--- src/rtl/fifo_ctrl_param_if.sv ---
// Request/RAM-control/status bundle between the FIFO requesters and fifo_ctrl_param.
// Optional overflow/underflow flags are present only with FIFO_CTRL_ERR_FLAGS_EN.
interface fifo_ctrl_param_if #(parameter int ADDR_W = 4);
    logic              clear;
    logic              mode;
    logic              we;
    logic              re;
    logic              mem_we;
    logic [ADDR_W-1:0] mem_waddr;
    logic              mem_re;
    logic [ADDR_W-1:0] mem_raddr;
    logic [ADDR_W:0]   count;
    logic              fifo_full;
    logic              fifo_empty;
    logic              almost_full;
    logic              almost_empty;
    logic              done;
`ifdef FIFO_CTRL_ERR_FLAGS_EN
    logic              overflow;
    logic              underflow;

    modport master (output clear, mode, we, re,
                    input  mem_we, mem_waddr, mem_re, mem_raddr, count, fifo_full,
                           fifo_empty, almost_full, almost_empty, done, overflow, underflow);
    modport slave  (input  clear, mode, we, re,
                    output mem_we, mem_waddr, mem_re, mem_raddr, count, fifo_full,
                           fifo_empty, almost_full, almost_empty, done, overflow, underflow);
`else
    modport master (output clear, mode, we, re,
                    input  mem_we, mem_waddr, mem_re, mem_raddr, count, fifo_full,
                           fifo_empty, almost_full, almost_empty, done);
    modport slave  (input  clear, mode, we, re,
                    output mem_we, mem_waddr, mem_re, mem_raddr, count, fifo_full,
                           fifo_empty, almost_full, almost_empty, done);
`endif
endinterface

--- src/rtl/fifo_ctrl_param.sv ---
// FIFO controller for an external dual-port RAM: burst (fill-then-drain) or stream mode.
// Strobes are combinational; rejected requests are dropped. Macro FIFO_CTRL_ERR_FLAGS_EN adds sticky overflow/underflow.
module fifo_ctrl_param #(
    parameter int ADDR_W   = 4,
    parameter int AF_LEVEL = 14,
    parameter int AE_LEVEL = 2
) (
    input logic               clk,
    input logic               rst,
    fifo_ctrl_param_if.slave  bus
);
    typedef enum logic [1:0] {IDLE, FILL, DRAIN, STREAM} state_t;

    localparam logic [ADDR_W:0] PTR_ONE  = {{ADDR_W{1'b0}}, 1'b1};
    localparam logic [ADDR_W:0] CNT_NEAR = {1'b0, {ADDR_W{1'b1}}};
    localparam logic [ADDR_W:0] AF_LV    = AF_LEVEL[ADDR_W:0];
    localparam logic [ADDR_W:0] AE_LV    = AE_LEVEL[ADDR_W:0];

    state_t          state, state_nxt;
    logic            done_q, done_nxt;
    logic [ADDR_W:0] wr_ptr, rd_ptr;
    logic [ADDR_W:0] count;
    logic            full, empty;
    logic            wr_acc, rd_acc;

    // The extra pointer bit disambiguates full from empty when the address bits match.
    assign count = wr_ptr - rd_ptr;
    assign full  = (wr_ptr[ADDR_W] != rd_ptr[ADDR_W]) &&
                   (wr_ptr[ADDR_W-1:0] == rd_ptr[ADDR_W-1:0]);
    assign empty = (wr_ptr == rd_ptr);

    assign wr_acc = bus.we && !full && !bus.clear && (state == FILL || state == STREAM);
    assign rd_acc = bus.re && !empty && !bus.clear && (state == DRAIN || state == STREAM);

    assign bus.mem_we       = wr_acc;
    assign bus.mem_re       = rd_acc;
    assign bus.mem_waddr    = wr_ptr[ADDR_W-1:0];
    assign bus.mem_raddr    = rd_ptr[ADDR_W-1:0];
    assign bus.count        = count;
    assign bus.fifo_full    = full;
    assign bus.fifo_empty   = empty;
    assign bus.almost_full  = (count >= AF_LV);
    assign bus.almost_empty = (count <= AE_LV);
    assign bus.done         = done_q;

    always_comb begin
        state_nxt = state;
        done_nxt  = 1'b0;
        case (state)
            IDLE:    state_nxt = bus.mode ? STREAM : FILL;
            FILL:    if (wr_acc && count == CNT_NEAR) state_nxt = DRAIN;
            DRAIN:   if (rd_acc && count == PTR_ONE) begin
                         state_nxt = IDLE;
                         done_nxt  = 1'b1;
                     end
            STREAM:  state_nxt = STREAM;
            default: state_nxt = IDLE;
        endcase
        if (bus.clear) begin
            state_nxt = IDLE;
            done_nxt  = 1'b0;
        end
    end

    always_ff @(posedge clk or posedge rst) begin
        if (rst) begin
            state  <= IDLE;
            done_q <= 1'b0;
        end else begin
            state  <= state_nxt;
            done_q <= done_nxt;
        end
    end

    // IDLE holds the pointers at zero so every burst or stream session starts at address 0.
    always_ff @(posedge clk or posedge rst) begin
        if (rst) begin
            wr_ptr <= '0;
            rd_ptr <= '0;
        end else if (bus.clear || state == IDLE) begin
            wr_ptr <= '0;
            rd_ptr <= '0;
        end else begin
            if (wr_acc) wr_ptr <= wr_ptr + PTR_ONE;
            if (rd_acc) rd_ptr <= rd_ptr + PTR_ONE;
        end
    end

`ifdef FIFO_CTRL_ERR_FLAGS_EN
    logic overflow_q, underflow_q;

    always_ff @(posedge clk or posedge rst) begin
        if (rst) begin
            overflow_q  <= 1'b0;
            underflow_q <= 1'b0;
        end else if (bus.clear) begin
            overflow_q  <= 1'b0;
            underflow_q <= 1'b0;
        end else begin
            if (bus.we && full && (state == FILL || state == STREAM))   overflow_q  <= 1'b1;
            if (bus.re && empty && (state == DRAIN || state == STREAM)) underflow_q <= 1'b1;
        end
    end

    assign bus.overflow  = overflow_q;
    assign bus.underflow = underflow_q;
`endif
endmodule

--- src/flat_wrapper.sv ---
// flat-port wrapper written by rule: the top's interface ports become plain ports
module fifo_ctrl_param_flat 
#(
    parameter int ADDR_W   = 4,
    parameter int AF_LEVEL = 14,
    parameter int AE_LEVEL = 2
)
  (clk, rst, bus_clear, bus_mode, bus_we, bus_re, bus_mem_we, bus_mem_waddr, bus_mem_re, bus_mem_raddr, bus_count, bus_fifo_full, bus_fifo_empty, bus_almost_full, bus_almost_empty, bus_done);
  fifo_ctrl_param_if #(.ADDR_W(ADDR_W)) bus_i ();
  input logic clk;
  input logic rst;
  input wire logic [$bits(bus_i.clear)-1:0] bus_clear;
  input wire logic [$bits(bus_i.mode)-1:0] bus_mode;
  input wire logic [$bits(bus_i.we)-1:0] bus_we;
  input wire logic [$bits(bus_i.re)-1:0] bus_re;
  output wire logic [$bits(bus_i.mem_we)-1:0] bus_mem_we;
  output wire logic [$bits(bus_i.mem_waddr)-1:0] bus_mem_waddr;
  output wire logic [$bits(bus_i.mem_re)-1:0] bus_mem_re;
  output wire logic [$bits(bus_i.mem_raddr)-1:0] bus_mem_raddr;
  output wire logic [$bits(bus_i.count)-1:0] bus_count;
  output wire logic [$bits(bus_i.fifo_full)-1:0] bus_fifo_full;
  output wire logic [$bits(bus_i.fifo_empty)-1:0] bus_fifo_empty;
  output wire logic [$bits(bus_i.almost_full)-1:0] bus_almost_full;
  output wire logic [$bits(bus_i.almost_empty)-1:0] bus_almost_empty;
  output wire logic [$bits(bus_i.done)-1:0] bus_done;
  assign bus_i.clear = bus_clear;
  assign bus_i.mode = bus_mode;
  assign bus_i.we = bus_we;
  assign bus_i.re = bus_re;
  assign bus_mem_we = bus_i.mem_we;
  assign bus_mem_waddr = bus_i.mem_waddr;
  assign bus_mem_re = bus_i.mem_re;
  assign bus_mem_raddr = bus_i.mem_raddr;
  assign bus_count = bus_i.count;
  assign bus_fifo_full = bus_i.fifo_full;
  assign bus_fifo_empty = bus_i.fifo_empty;
  assign bus_almost_full = bus_i.almost_full;
  assign bus_almost_empty = bus_i.almost_empty;
  assign bus_done = bus_i.done;
  fifo_ctrl_param #(.ADDR_W(ADDR_W), .AF_LEVEL(AF_LEVEL), .AE_LEVEL(AE_LEVEL)) u_core (.clk(clk), .rst(rst), .bus(bus_i));
endmodule
--- config.mk ---
export PLATFORM = ihp-sg13g2
export DESIGN_NAME = fifo_ctrl_param_flat
export DESIGN_NICKNAME = d
export VERILOG_FILES = /design/src/rtl/fifo_ctrl_param_if.sv /design/src/rtl/fifo_ctrl_param.sv /design/src/flat_wrapper.sv
export SDC_FILE = /design/constraint.sdc
export NUM_CORES = 1
export LEC_CHECK = 0
export BUFFER_PORTS_ARGS = -buffer_cell sg13g2_buf_2
export CAP_MARGIN = 30
export CORE_MARGIN = 30
export CORE_UTILIZATION = 25
export DETAILED_ROUTE_END_ITERATION = 12
export HOLD_SLACK_MARGIN = 0.03
export PLACE_DENSITY_LB_ADDON = 0.05
export SLEW_MARGIN = 20
export SYNTH_ARGS = -nofsm -noshare
export SYNTH_HDL_FRONTEND = slang
export SYNTH_SLANG_ARGS = --single-unit
--- constraint.sdc ---
create_clock -name clk -period 3.5 [get_ports clk]
set_input_delay 0.175 -clock clk [delete_from_list [all_inputs] [get_ports clk]]
set_output_delay 0.175 -clock clk [all_outputs]
set_load 0.02 [all_outputs]
==> results of run 1 <==
-- worst max-delay path, stage by stage (launching register included) --
cell,delay [ns]
dfrbpq_1,0.27
nor2b_2,0.17
a21oi_2,0.15
a221oi_1,0.21
or3_1,0.15
nand2_1,0.07
a21o_1,0.12
buf_2,0.10
-- report_power, final --
part | internal [mW] | switching, mW
sequential | 0.202 | 0.00195
clock | 0.0325 | 0.0332
combinational | 0.00572 | 0.0103
total | 0.241 | 0.0455
-- cell families after synthesis --
logic type | Yosys count
and+or+nand+nor | 53
xor gates and xnor gates | 21
buffers and inverters | 18
AOI/OAI and AO/OA | 14
DFF | 13
muxes | 3
-- final timing paths --
| kind | slack (ns) | depth (start not counted) | start | endpoint |
|---|---|---|---|---|
| setup reg to reg | 2.12 | 6 | u_core.wr_ptr[1] | u_core.state[1] |
| setup / recovery | 1.91 | 7 | u_core.rd_ptr[0] | bus_almost_full |
| hold / removal | 0.12 | 2 | bus_clear | u_core.state[1] |
| hold reg to reg | 0.36 | 2 | u_core.state[0] | u_core.state[1] |
| min in group asynchronous | 0.33 | 2 | rst | u_core.rd_ptr[1] |
| max in group asynchronous | 2.86 | 3 | rst | u_core.wr_ptr[2] |
-- per-stage QoR --
step,power [mW],hold WS (ns)
floorplan,0.217,0.231
global placement,0.224,0.302
detailed placement,0.224,0.303
CTS,0.289,0.109
global route,0.296,0.106
finish,0.286,0.118
-- cells in the mapped netlist --
cell      count
nor2_1       14
dfrbpq_1     13
xnor2_1      12
buf_1         9
xor2_1        9
nand2_1       7
inv_1         6
nand3_1       6
nor3_1        6
nand4_1       5
a21oi_1       3
a21oi_2       3
nand2b_1      3
o21ai_1       3
a21o_1        2
a221oi_1      2
and2_1        2
buf_8         2
mux2_2        2
nand3b_1      2
nor2b_1       2
or3_1         2
a22oi_1       1
and3_1        1
and4_1        1
buf_2         1
mux4_1        1
nor2b_2       1
or2_1         1
-- registers in the layout (all words and copies together), names as in the netlist --
register / count
u_core.bus.done: 1
u_core.wr_ptr: 5
u_core.state: 2
u_core.rd_ptr: 5
-- area by class of cell --
type,instances,share of cell area
inverters,6,0.0163
clock inverters,1,0.00272
repair buffers,29,0.128
flip-flops and latches,13,0.319
multi-input cells,91,0.513
clock buffers,3,0.0218
-- layer usage --
metal / GRT usage / up-vias
Metal2: 0.0657 / 399
Metal4: 0 / 0
Metal5: 0 / -
Metal3: 0.0416 / 7
Metal1: - / 457
==> impl_metrics.json, run 1 <==
{
  "die_h_um": 145,
  "grt.overflow.total": 0,
  "multi_input_area_mm2": 0.00103,
  "worstPathMaxFanout": 8,
  "dieArea_mm2": 0.0211,
  "dp.cells": 139,
  "clock_latency_ns": 0.17,
  "synth.distinct_cells": 29,
  "finalWorstSetupSlack_ns": 1.91,
  "port_buffers": 25,
  "dp_slack_ns": 2.11,
  "outcome": "completed",
  "fin_area_mm2": 0.00200,
  "syn-cell-area_mm2": 0.00182,
  "taps": 0,
  "syn-num-nets": 128,
  "synth_comb_area_leader": "simple AND/OR/NAND/NOR gates",
  "ys_seq_area_frac": 0.351,
  "route.metal3.wl_um": 1730,
  "numCtsBuffers": 3,
  "place_area_mm2": 0.00195,
  "synth_compound_area_frac": 0.0899,
  "drt_iter0_drc": 28,
  "via_count": 863,
  "core_mm2": 0.00707,
  "rows": 22,
  "synth_xor_xnor_area_share": 0.168,
  "wire_per_inst_um": 28.0,
  "grt_start_max_net_pins": 9,
  "diodes": 0,
  "drt-vias-per-instance": 6.03,
  "ys_seq_elements": 13,
  "regArea_um2": 637,
  "cts_tree": "done",
  "nNetsFinal": 150,
  "most-common-layout-cells": "25 x buf_2, 14 x nor2_1, 13 x dfrbpq_1",
  "rsz0062_at_grt": "false",
  "yosysTopAreaCell": "dfrbpq_1",
  "boundaryPins": 26,
  "worstSetupEndpointType": "primary output",
  "holdBufCountCts": 0,
  "htree_levels": 1,
  "drv_fanout": 0,
  "drt-metal2-wl_um": 2250,
  "worstPathRequired_ns": 3.32,
  "cts_resized": 0,
  "muxShareOfSynthArea": 0.0430,
  "grt_pass1_vias": 933,
  "finClkSkew_ns": 0.00177,
  "leakagePower_nw": 319,
  "critPathArrivalTime_ns": 1.42,
  "worstHoldPathType": "input pin to flop",
  "dpl.hpwl_um": 3370,
  "syn_area_per_cell_um2": 14.9,
  "metal4WireLength_um": 29,
  "setup-violations-final": 0,
  "tightest_slew_ns": 0.254,
  "clock_sinks": 13,
  "antenna_found_initial": 0,
  "slew_headroom": 0.899,
  "root_buffer": "buf_4",
  "drcViolationCount": 0,
  "dr.pass1.iters": 4,
  "startpoint_type": "flop",
  "finalCritPeriodShare": 0.455,
  "max_cap_viol_count": 0,
  "synth-simple-area-share": 0.264,
  "grt_pass1_wl_um": 6140,
  "yosysWarnings": 1,
  "instances_no_fill": 143,
  "hold_violations": 0,
  "fillers": 510,
  "synth_top_area_share": 0.351,
  "final_common_cell": "buf_2",
  "drv_slew": 0,
  "die_w_um": 145,
  "cts_buffer_depth": 2,
  "drive_gt1_frac": 0.238,
  "fmax_mhz": 628,
  "clk_pin_slew_ns": 0.05,
  "grt_usage": 0.0262,
  "worstSetupPathType": "flop to primary output",
  "synth.area.top_cells": "dfrbpq_1 35%, xnor2_1 9.6%, xor2_1 7.2%",
  "fin_util": 0.283,
  "irDropWorstVdd_uv": 653,
  "start_util": 0.257,
  "syn_to_final_growth_pct": 10.1,
  "ant_nets": 0,
  "top_layer_used": "Metal4",
  "fin_setup_tns_ns": 0,
  "gp_congestion": 0.503,
  "totalWireLength_um": 4010,
  "post-cts-setup-buffer-count": 0,
  "min_period_ns": 1.59,
  "power_density_mw_per_mm2": 143,
  "syn_inst": 122
}
Power figures use the tool's default switching activity.
==> run 2, diff against run 1 <==
Settings changed: ABC_AREA set to 1.
Clock period 3.5 ns to 1.4 ns, I/O delays scaled along.
==> run 2 against run 1 <==
Non-clock buffer count did not move. Sequential cell count unchanged. Final cell count up 9.1%. Core utilization grew 1.9 points. Power rose to 3.4 times the previous value. Synthesized cell count grew 7.4%.
==> impl_metrics.json, run 2 <==
{
  "outcome": "completed",
  "max_cap_viol_count": 0,
  "fillers": 458,
  "route.metal3.wl_um": 1910,
  "startpoint_type": "flop",
  "top_layer_used": "Metal4",
  "worstHoldPathType": "input pin to flop",
  "synth.distinct_cells": 24,
  "dpl.hpwl_um": 3150,
  "drt-metal2-wl_um": 1800,
  "clk_pin_slew_ns": 0.05,
  "critPathArrivalTime_ns": 1.24,
  "worstPathRequired_ns": 1.33,
  "fmax_mhz": 761,
  "taps": 0,
  "syn_inst": 131,
  "dieArea_mm2": 0.0204,
  "p_clk_frac": 0.180,
  "slew_headroom": 0.901,
  "power_density_mw_per_mm2": 489,
  "numCtsBuffers": 3,
  "finalCritPeriodShare": 0.938,
  "cpMaxStageDelayCell": "dfrbpq_1",
  "switchingPower_uw": 259,
  "slowest_delay_ns": 0.27,
  "grt_usage": 0.0251,
  "instances_no_fill": 156,
  "drv_slew": 0,
  "nNetsFinal": 163,
  "dp.cells": 149,
  "syn-cell-area_mm2": 0.00171,
  "critical_path.top_delay_family": "simple AND/OR/NAND/NOR gates",
  "core_mm2": 0.00652,
  "diodes": 0,
  "irDropWorstVdd_uv": 3190,
  "ys_seq_elements": 13,
  "dp_slack_ns": 0.140,
  "boundaryPins": 26,
  "internal_power_uw": 703,
  "yosysWarnings": 1,
  "fin_util": 0.302,
  "p_total_uw": 962,
  "metal4WireLength_um": 2,
  "gp_congestion": 0.516,
  "rr_startpoint": "u_core.rd_ptr[1]",
  "hold_violations": 0,
  "grt_pass1_vias": 899,
  "drt-vias-per-instance": 5.10,
  "regArea_um2": 639,
  "totalWireLength_um": 3710,
  "drive_gt1_frac": 0.404,
  "hold_start": "bus_clear",
  "power_frac_seq": 0.585,
  "synth_top_area_share": 0.373,
  "syn-num-nets": 137,
  "root_buffer": "buf_4",
  "rows": 21,
  "via_count": 796,
  "worstSetupEndpointType": "primary output",
  "crit_path_start": "u_core.rd_ptr[1]",
  "port_buffers": 25,
  "multi_input_area_um2": 880,
  "drcViolationCount": 0,
  "finClkSkew_ns": 0.00470,
  "most-common-layout-cells": "25 x buf_2, 19 x inv_1, 18 x nand2_2",
  "worstSetupPathType": "flop to primary output",
  "drv_fanout": 0,
  "worstPathMaxFanout": 6,
  "grt_pass1_wl_um": 5420,
  "min_period_ns": 1.31,
  "htree_levels": 1,
  "drt_iter0_drc": 9,
  "synth_common_cells": "18 x inv_1, 18 x nand2_2, 14 x nor2_1",
  "start_util": 0.262,
  "clock_sinks": 13,
  "final_common_cell": "buf_2",
  "switching_share": 0.269,
  "leakagePower_nw": 290,
  "cts_tree": "done",
  "antenna_found_initial": 0,
  "path_buf_inv": 2,
  "synth.area.top_cells": "dfrbpq_1 37%, nand2_2 11%, nor2_1 5.9%",
  "finalWorstSetupSlack_ns": 0.0864,
  "grt.overflow.total": 0,
  "tightest_slew_ns": 0.248,
  "path_cells": "nand2_2 > a21oi_2 > nand2_2 > nand2_2 > xnor2_1 > buf_1 > nor2_2 > and3_1 > buf_2",
  "ys_seq_area_frac": 0.373,
  "reg_top3": "u_core.rd_ptr: 5 flops, u_core.wr_ptr: 5 flops, u_core.state: 2 flops",
  "cpMostUsedCell": "nand2_2",
  "power_frac_comb": 0.235,
  "die_h_um": 143,
  "yosysTopAreaCell": "dfrbpq_1",
  "die_w_um": 143,
  "wire_per_inst_um": 23.8,
  "synthFlopType": "dfrbpq_1",
  "syn_to_final_growth_pct": 15.2,
  "grt_start_max_net_pins": 8,
  "ant_nets": 0,
  "whs_ns": 0.118,
  "setup-violations-final": 0,
  "dr.pass1.iters": 4,
  "syn_area_per_cell_um2": 13.0,
  "cts_buffer_depth": 2,
  "clock_latency_ns": 0.18
}
run 2: cell count changes in the layout (fill, tap and decap cells not counted), sizes merged, moves of 2 or more:
cell	before	now
nand2	7	31
nand3b	2	0
nor3	6	10
xnor2	12	6
nand4	5	1
inv	7	24
nor2b	3	1
or3	2	0
a21o	2	0
a221oi	2	0
xor2	9	2
nand2b	3	1
nor2	14	18
mux2	2	0
run 2: layout make-up:
type	count	area share
clock buffer	3	0.0221
clock inverter	1	0.00276
inverter	23	0.0737
multi-input combinational	87	0.447
sequential	13	0.324
timing repair buffer	29	0.130
run 2: final timing paths:
path / endpoint / slack (ns) / cells after the start
max: bus_almost_empty / 0.09 / 9
min: u_core.state[0] / 0.12 / 4
max reg2reg: u_core.state[1] / 0.11 / 12
min reg2reg: u_core.wr_ptr[4] / 0.30 / 1
max in group asynchronous: u_core.wr_ptr[3] / 0.88 / 3
min in group asynchronous: u_core.wr_ptr[1] / 0.24 / 2
run 2: stage by stage:
stage | area, µm² | setup TNS [ns]
6_report | 1970 | 0
5_1_grt | 1970 | -0.0178
4_1_cts | 1930 | 0
3_5_place_dp | 1890 | 0
3_3_place_gp | 1890 | 0
2_1_floorplan | 1710 | 0
run 2: power groups by stage:
stage | Combinational (mW) | Clock (mW) | Sequential, mW
2_1_floorplan | 0.165 | 0 | 0.567
3_3_place_gp | 0.231 | 0 | 0.572
3_5_place_dp | 0.228 | 0 | 0.571
4_1_cts | 0.229 | 0.177 | 0.563
5_1_grt | 0.255 | 0.191 | 0.565
6_report | 0.226 | 0.173 | 0.563
run 2: kinds of logic (layout without fill, tap and decap cells):
family / after synthesis / after routing / share of synthesized area
and+or+nand+nor: 71 / 71 / 0.395
DFF: 13 / 13 / 0.373
xor gates and xnor gates: 8 / 8 / 0.0679
AOI/OAI and AO/OA: 8 / 8 / 0.0456
buffers and inverters: 31 / 56 / 0.119
run 2: what timing repair did:
item	in CTS	in global routing
setup buffers	0	3
resized for setup	0	2
endpoints found under the setup margin	0	4
hold buffers	0	0
run 2: metal layers:
| metal | vias to the layer above | GRT usage |
|---|---|---|
| Metal2 | 335 | 0.0524 |
| Metal4 | 0 | 0 |
| Metal1 | 459 | - |
| Metal5 | - | 0 |
| Metal3 | 2 | 0.0481 |
run 2: worst reg2reg max path, delay by kind of cell, from the launching register on:
kind / cells / stage delay, ns
compound gates: 1 / 0.10
simple gates: 9 / 0.53
flops: 1 / 0.27
xor+xnor: 1 / 0.16
buf+inv: 1 / 0.13
==> run 3, diff against run 2 <==
Settings changed: CORE_AREA set to 30 30 93 96, CORE_MARGIN 30 to unset, CORE_UTILIZATION 25 to unset, DIE_AREA set to 0 0 123 126.
==> run 3 against run 2 <==
Wire length fell by 8.0%. Worst hold slack better by 0.012 ns. Highest routed layer unchanged. Combinational power is essentially flat. Clock-buffer cell count unchanged. Clock skew up 0.0049 ns. Sequential share of layout area grew 0.89 points. Fmax up 4.8%. Worst setup slack better by 0.060 ns. Sequential power barely moved.
==> impl_metrics.json, run 3 (synthesized netlist as in run 2, its figures left out) <==
{
  "outcome": "completed",
  "worstPathRequired_ns": 1.44,
  "port_buffers": 25,
  "path_cells": "inv_4 > nand2_1 > and2_1 > xor2_1 > inv_1 > nor2_2 > nand3_1 > buf_1 > nor2_1",
  "grt_use_metal2": 0.0732,
  "core_mm2": 0.00401,
  "slew_headroom": 0.907,
  "boundaryPins": 26,
  "drt-vias-per-instance": 5.25,
  "leakagePower_nw": 136,
  "place_area_mm2": 0.00189,
  "fin_util": 0.482,
  "drt-metal2-wl_um": 1800,
  "start_util": 0.426,
  "nNetsFinal": 161,
  "max_cap_viol_count": 0,
  "ant_nets": 0,
  "totalWireLength_um": 3420,
  "most-common-layout-cells": "28 x buf_2, 19 x inv_1, 18 x nand2_2",
  "dieArea_mm2": 0.0155,
  "drv_fanout": 0,
  "critPathArrivalTime_ns": 1.29,
  "grt_start_max_net_pins": 9,
  "tightest_slew_ns": 0.232,
  "startpoint_type": "flop",
  "root_buffer": "buf_2",
  "final_common_cell": "buf_2",
  "route.metal3.wl_um": 1590,
  "grt_usage": 0.0305,
  "drcViolationCount": 0,
  "clock_latency_ns": 0.17,
  "taps": 0,
  "worstSetupEndpointType": "flop",
  "power_density_mw_per_mm2": 469,
  "worstSetupPathType": "flop to flop",
  "cts_tree": "done",
  "diodes": 0,
  "grt.overflow.total": 0,
  "grtUsagemetal3": 0.0513,
  "numCtsBuffers": 3,
  "antenna_found_initial": 0,
  "finClkSkew_ns": 0.00956,
  "path_buf_inv": 3,
  "metal4WireLength_um": 31,
  "wire_per_inst_um": 22.2,
  "grt_pass1_wl_um": 5240,
  "rows": 17,
  "dr.pass1.iters": 4,
  "finalCritPeriodShare": 0.896,
  "fin_setup_tns_ns": 0,
  "reg_top3": "u_core.rd_ptr: 5 flops, u_core.wr_ptr: 5 flops, u_core.state: 2 flops",
  "critical_path.top_delay_family": "simple AND/OR/NAND/NOR gates",
  "die_h_um": 126,
  "busiest_layer": "Metal2",
  "fin_area_mm2": 0.00193,
  "grt_pass1_vias": 838,
  "cts_buffer_depth": 2,
  "via_count": 809,
  "gp_congestion": 0.512,
  "rrSetupSlack_ns": 0.15,
  "htree_levels": 1,
  "clock_sinks": 13,
  "fmax_mhz": 797,
  "cpMaxStageDelayCell": "dfrbpq_1",
  "min_period_ns": 1.25,
  "irDropWorstVdd_uv": 2590,
  "drv_slew": 0,
  "dpl.hpwl_um": 2950,
  "rsz0062_at_grt": "false",
  "die_w_um": 123,
  "clk_pin_slew_ns": 0.08,
  "worstHoldPathType": "input pin to flop",
  "syn_to_final_growth_pct": 13.1,
  "drt_iter0_drc": 29,
  "hold_violations": 0,
  "worstPathMaxFanout": 4,
  "slowest_delay_ns": 0.26,
  "drive_gt1_frac": 0.422,
  "setup-violations-final": 0,
  "grt_util_metal4": 0
}
-- run 3: final cells by class --
| type | count | area (µm²) |
|---|---|---|
| clock buffers | 3 | 27.2 |
| clock inverters | 1 | 5.44 |
| fillers | 253 | 2080 |
| inverters | 23 | 145 |
| multi-input cells | 87 | 869 |
| flip-flops and latches | 13 | 644 |
| repair buffers | 27 | 241 |
-- run 3: worst paths after layout --
| check | end | start | cells past startpoint |
|---|---|---|---|
| hold reg to reg | u_core.wr_ptr[4] | u_core.wr_ptr[4] | 1 |
| hold / removal | u_core.state[0] | bus_clear | 4 |
| setup / recovery | u_core.bus.done | u_core.rd_ptr[2] | 9 |
| setup reg to reg | u_core.bus.done | u_core.rd_ptr[2] | 9 |
| max in group asynchronous | u_core.wr_ptr[1] | rst | 3 |
| min in group asynchronous | u_core.wr_ptr[0] | rst | 2 |
-- run 3: metrics by stage --
stage | hold slack, ns | setup WS (ns) | power [mW] | cells
floorplan | 0.217 | 0.180 | 0.732 | 131
global placement | 0.292 | 0.180 | 0.791 | 149
detailed placement | 0.296 | 0.150 | 0.798 | 149
CTS | 0.126 | 0.112 | 0.914 | 153
global route | 0.137 | 0.0177 | 0.954 | 154
finish | 0.130 | 0.146 | 0.907 | 154
-- run 3: worst min-delay path, stage by stage --
cell	delay [ns]
buf_2	0.06
nor2_1	0.06
nand2_2	0.05
nand2_2	0.03
-- run 3: report_power, final --
part	internal [mW]	switching, mW
sequential	0.543	0.0203
combinational	0.0763	0.148
clock	0.0453	0.0739
total	0.665	0.242
-- run 3: per-layer routing --
metal / part of all wire / up-vias
Metal1: - / 452
Metal2: 0.53 / 349
Metal3: 0.46 / 8
Metal4: 0.0091 / 0
Metal5: 0 / -
-- run 3: timing repair --
item,in CTS,in global routing
hold buffers,0,0
gates resized for setup,0,4
endpoints found under the setup margin,0,2
hold endpoints to repair,0,0
setup buffers,0,1
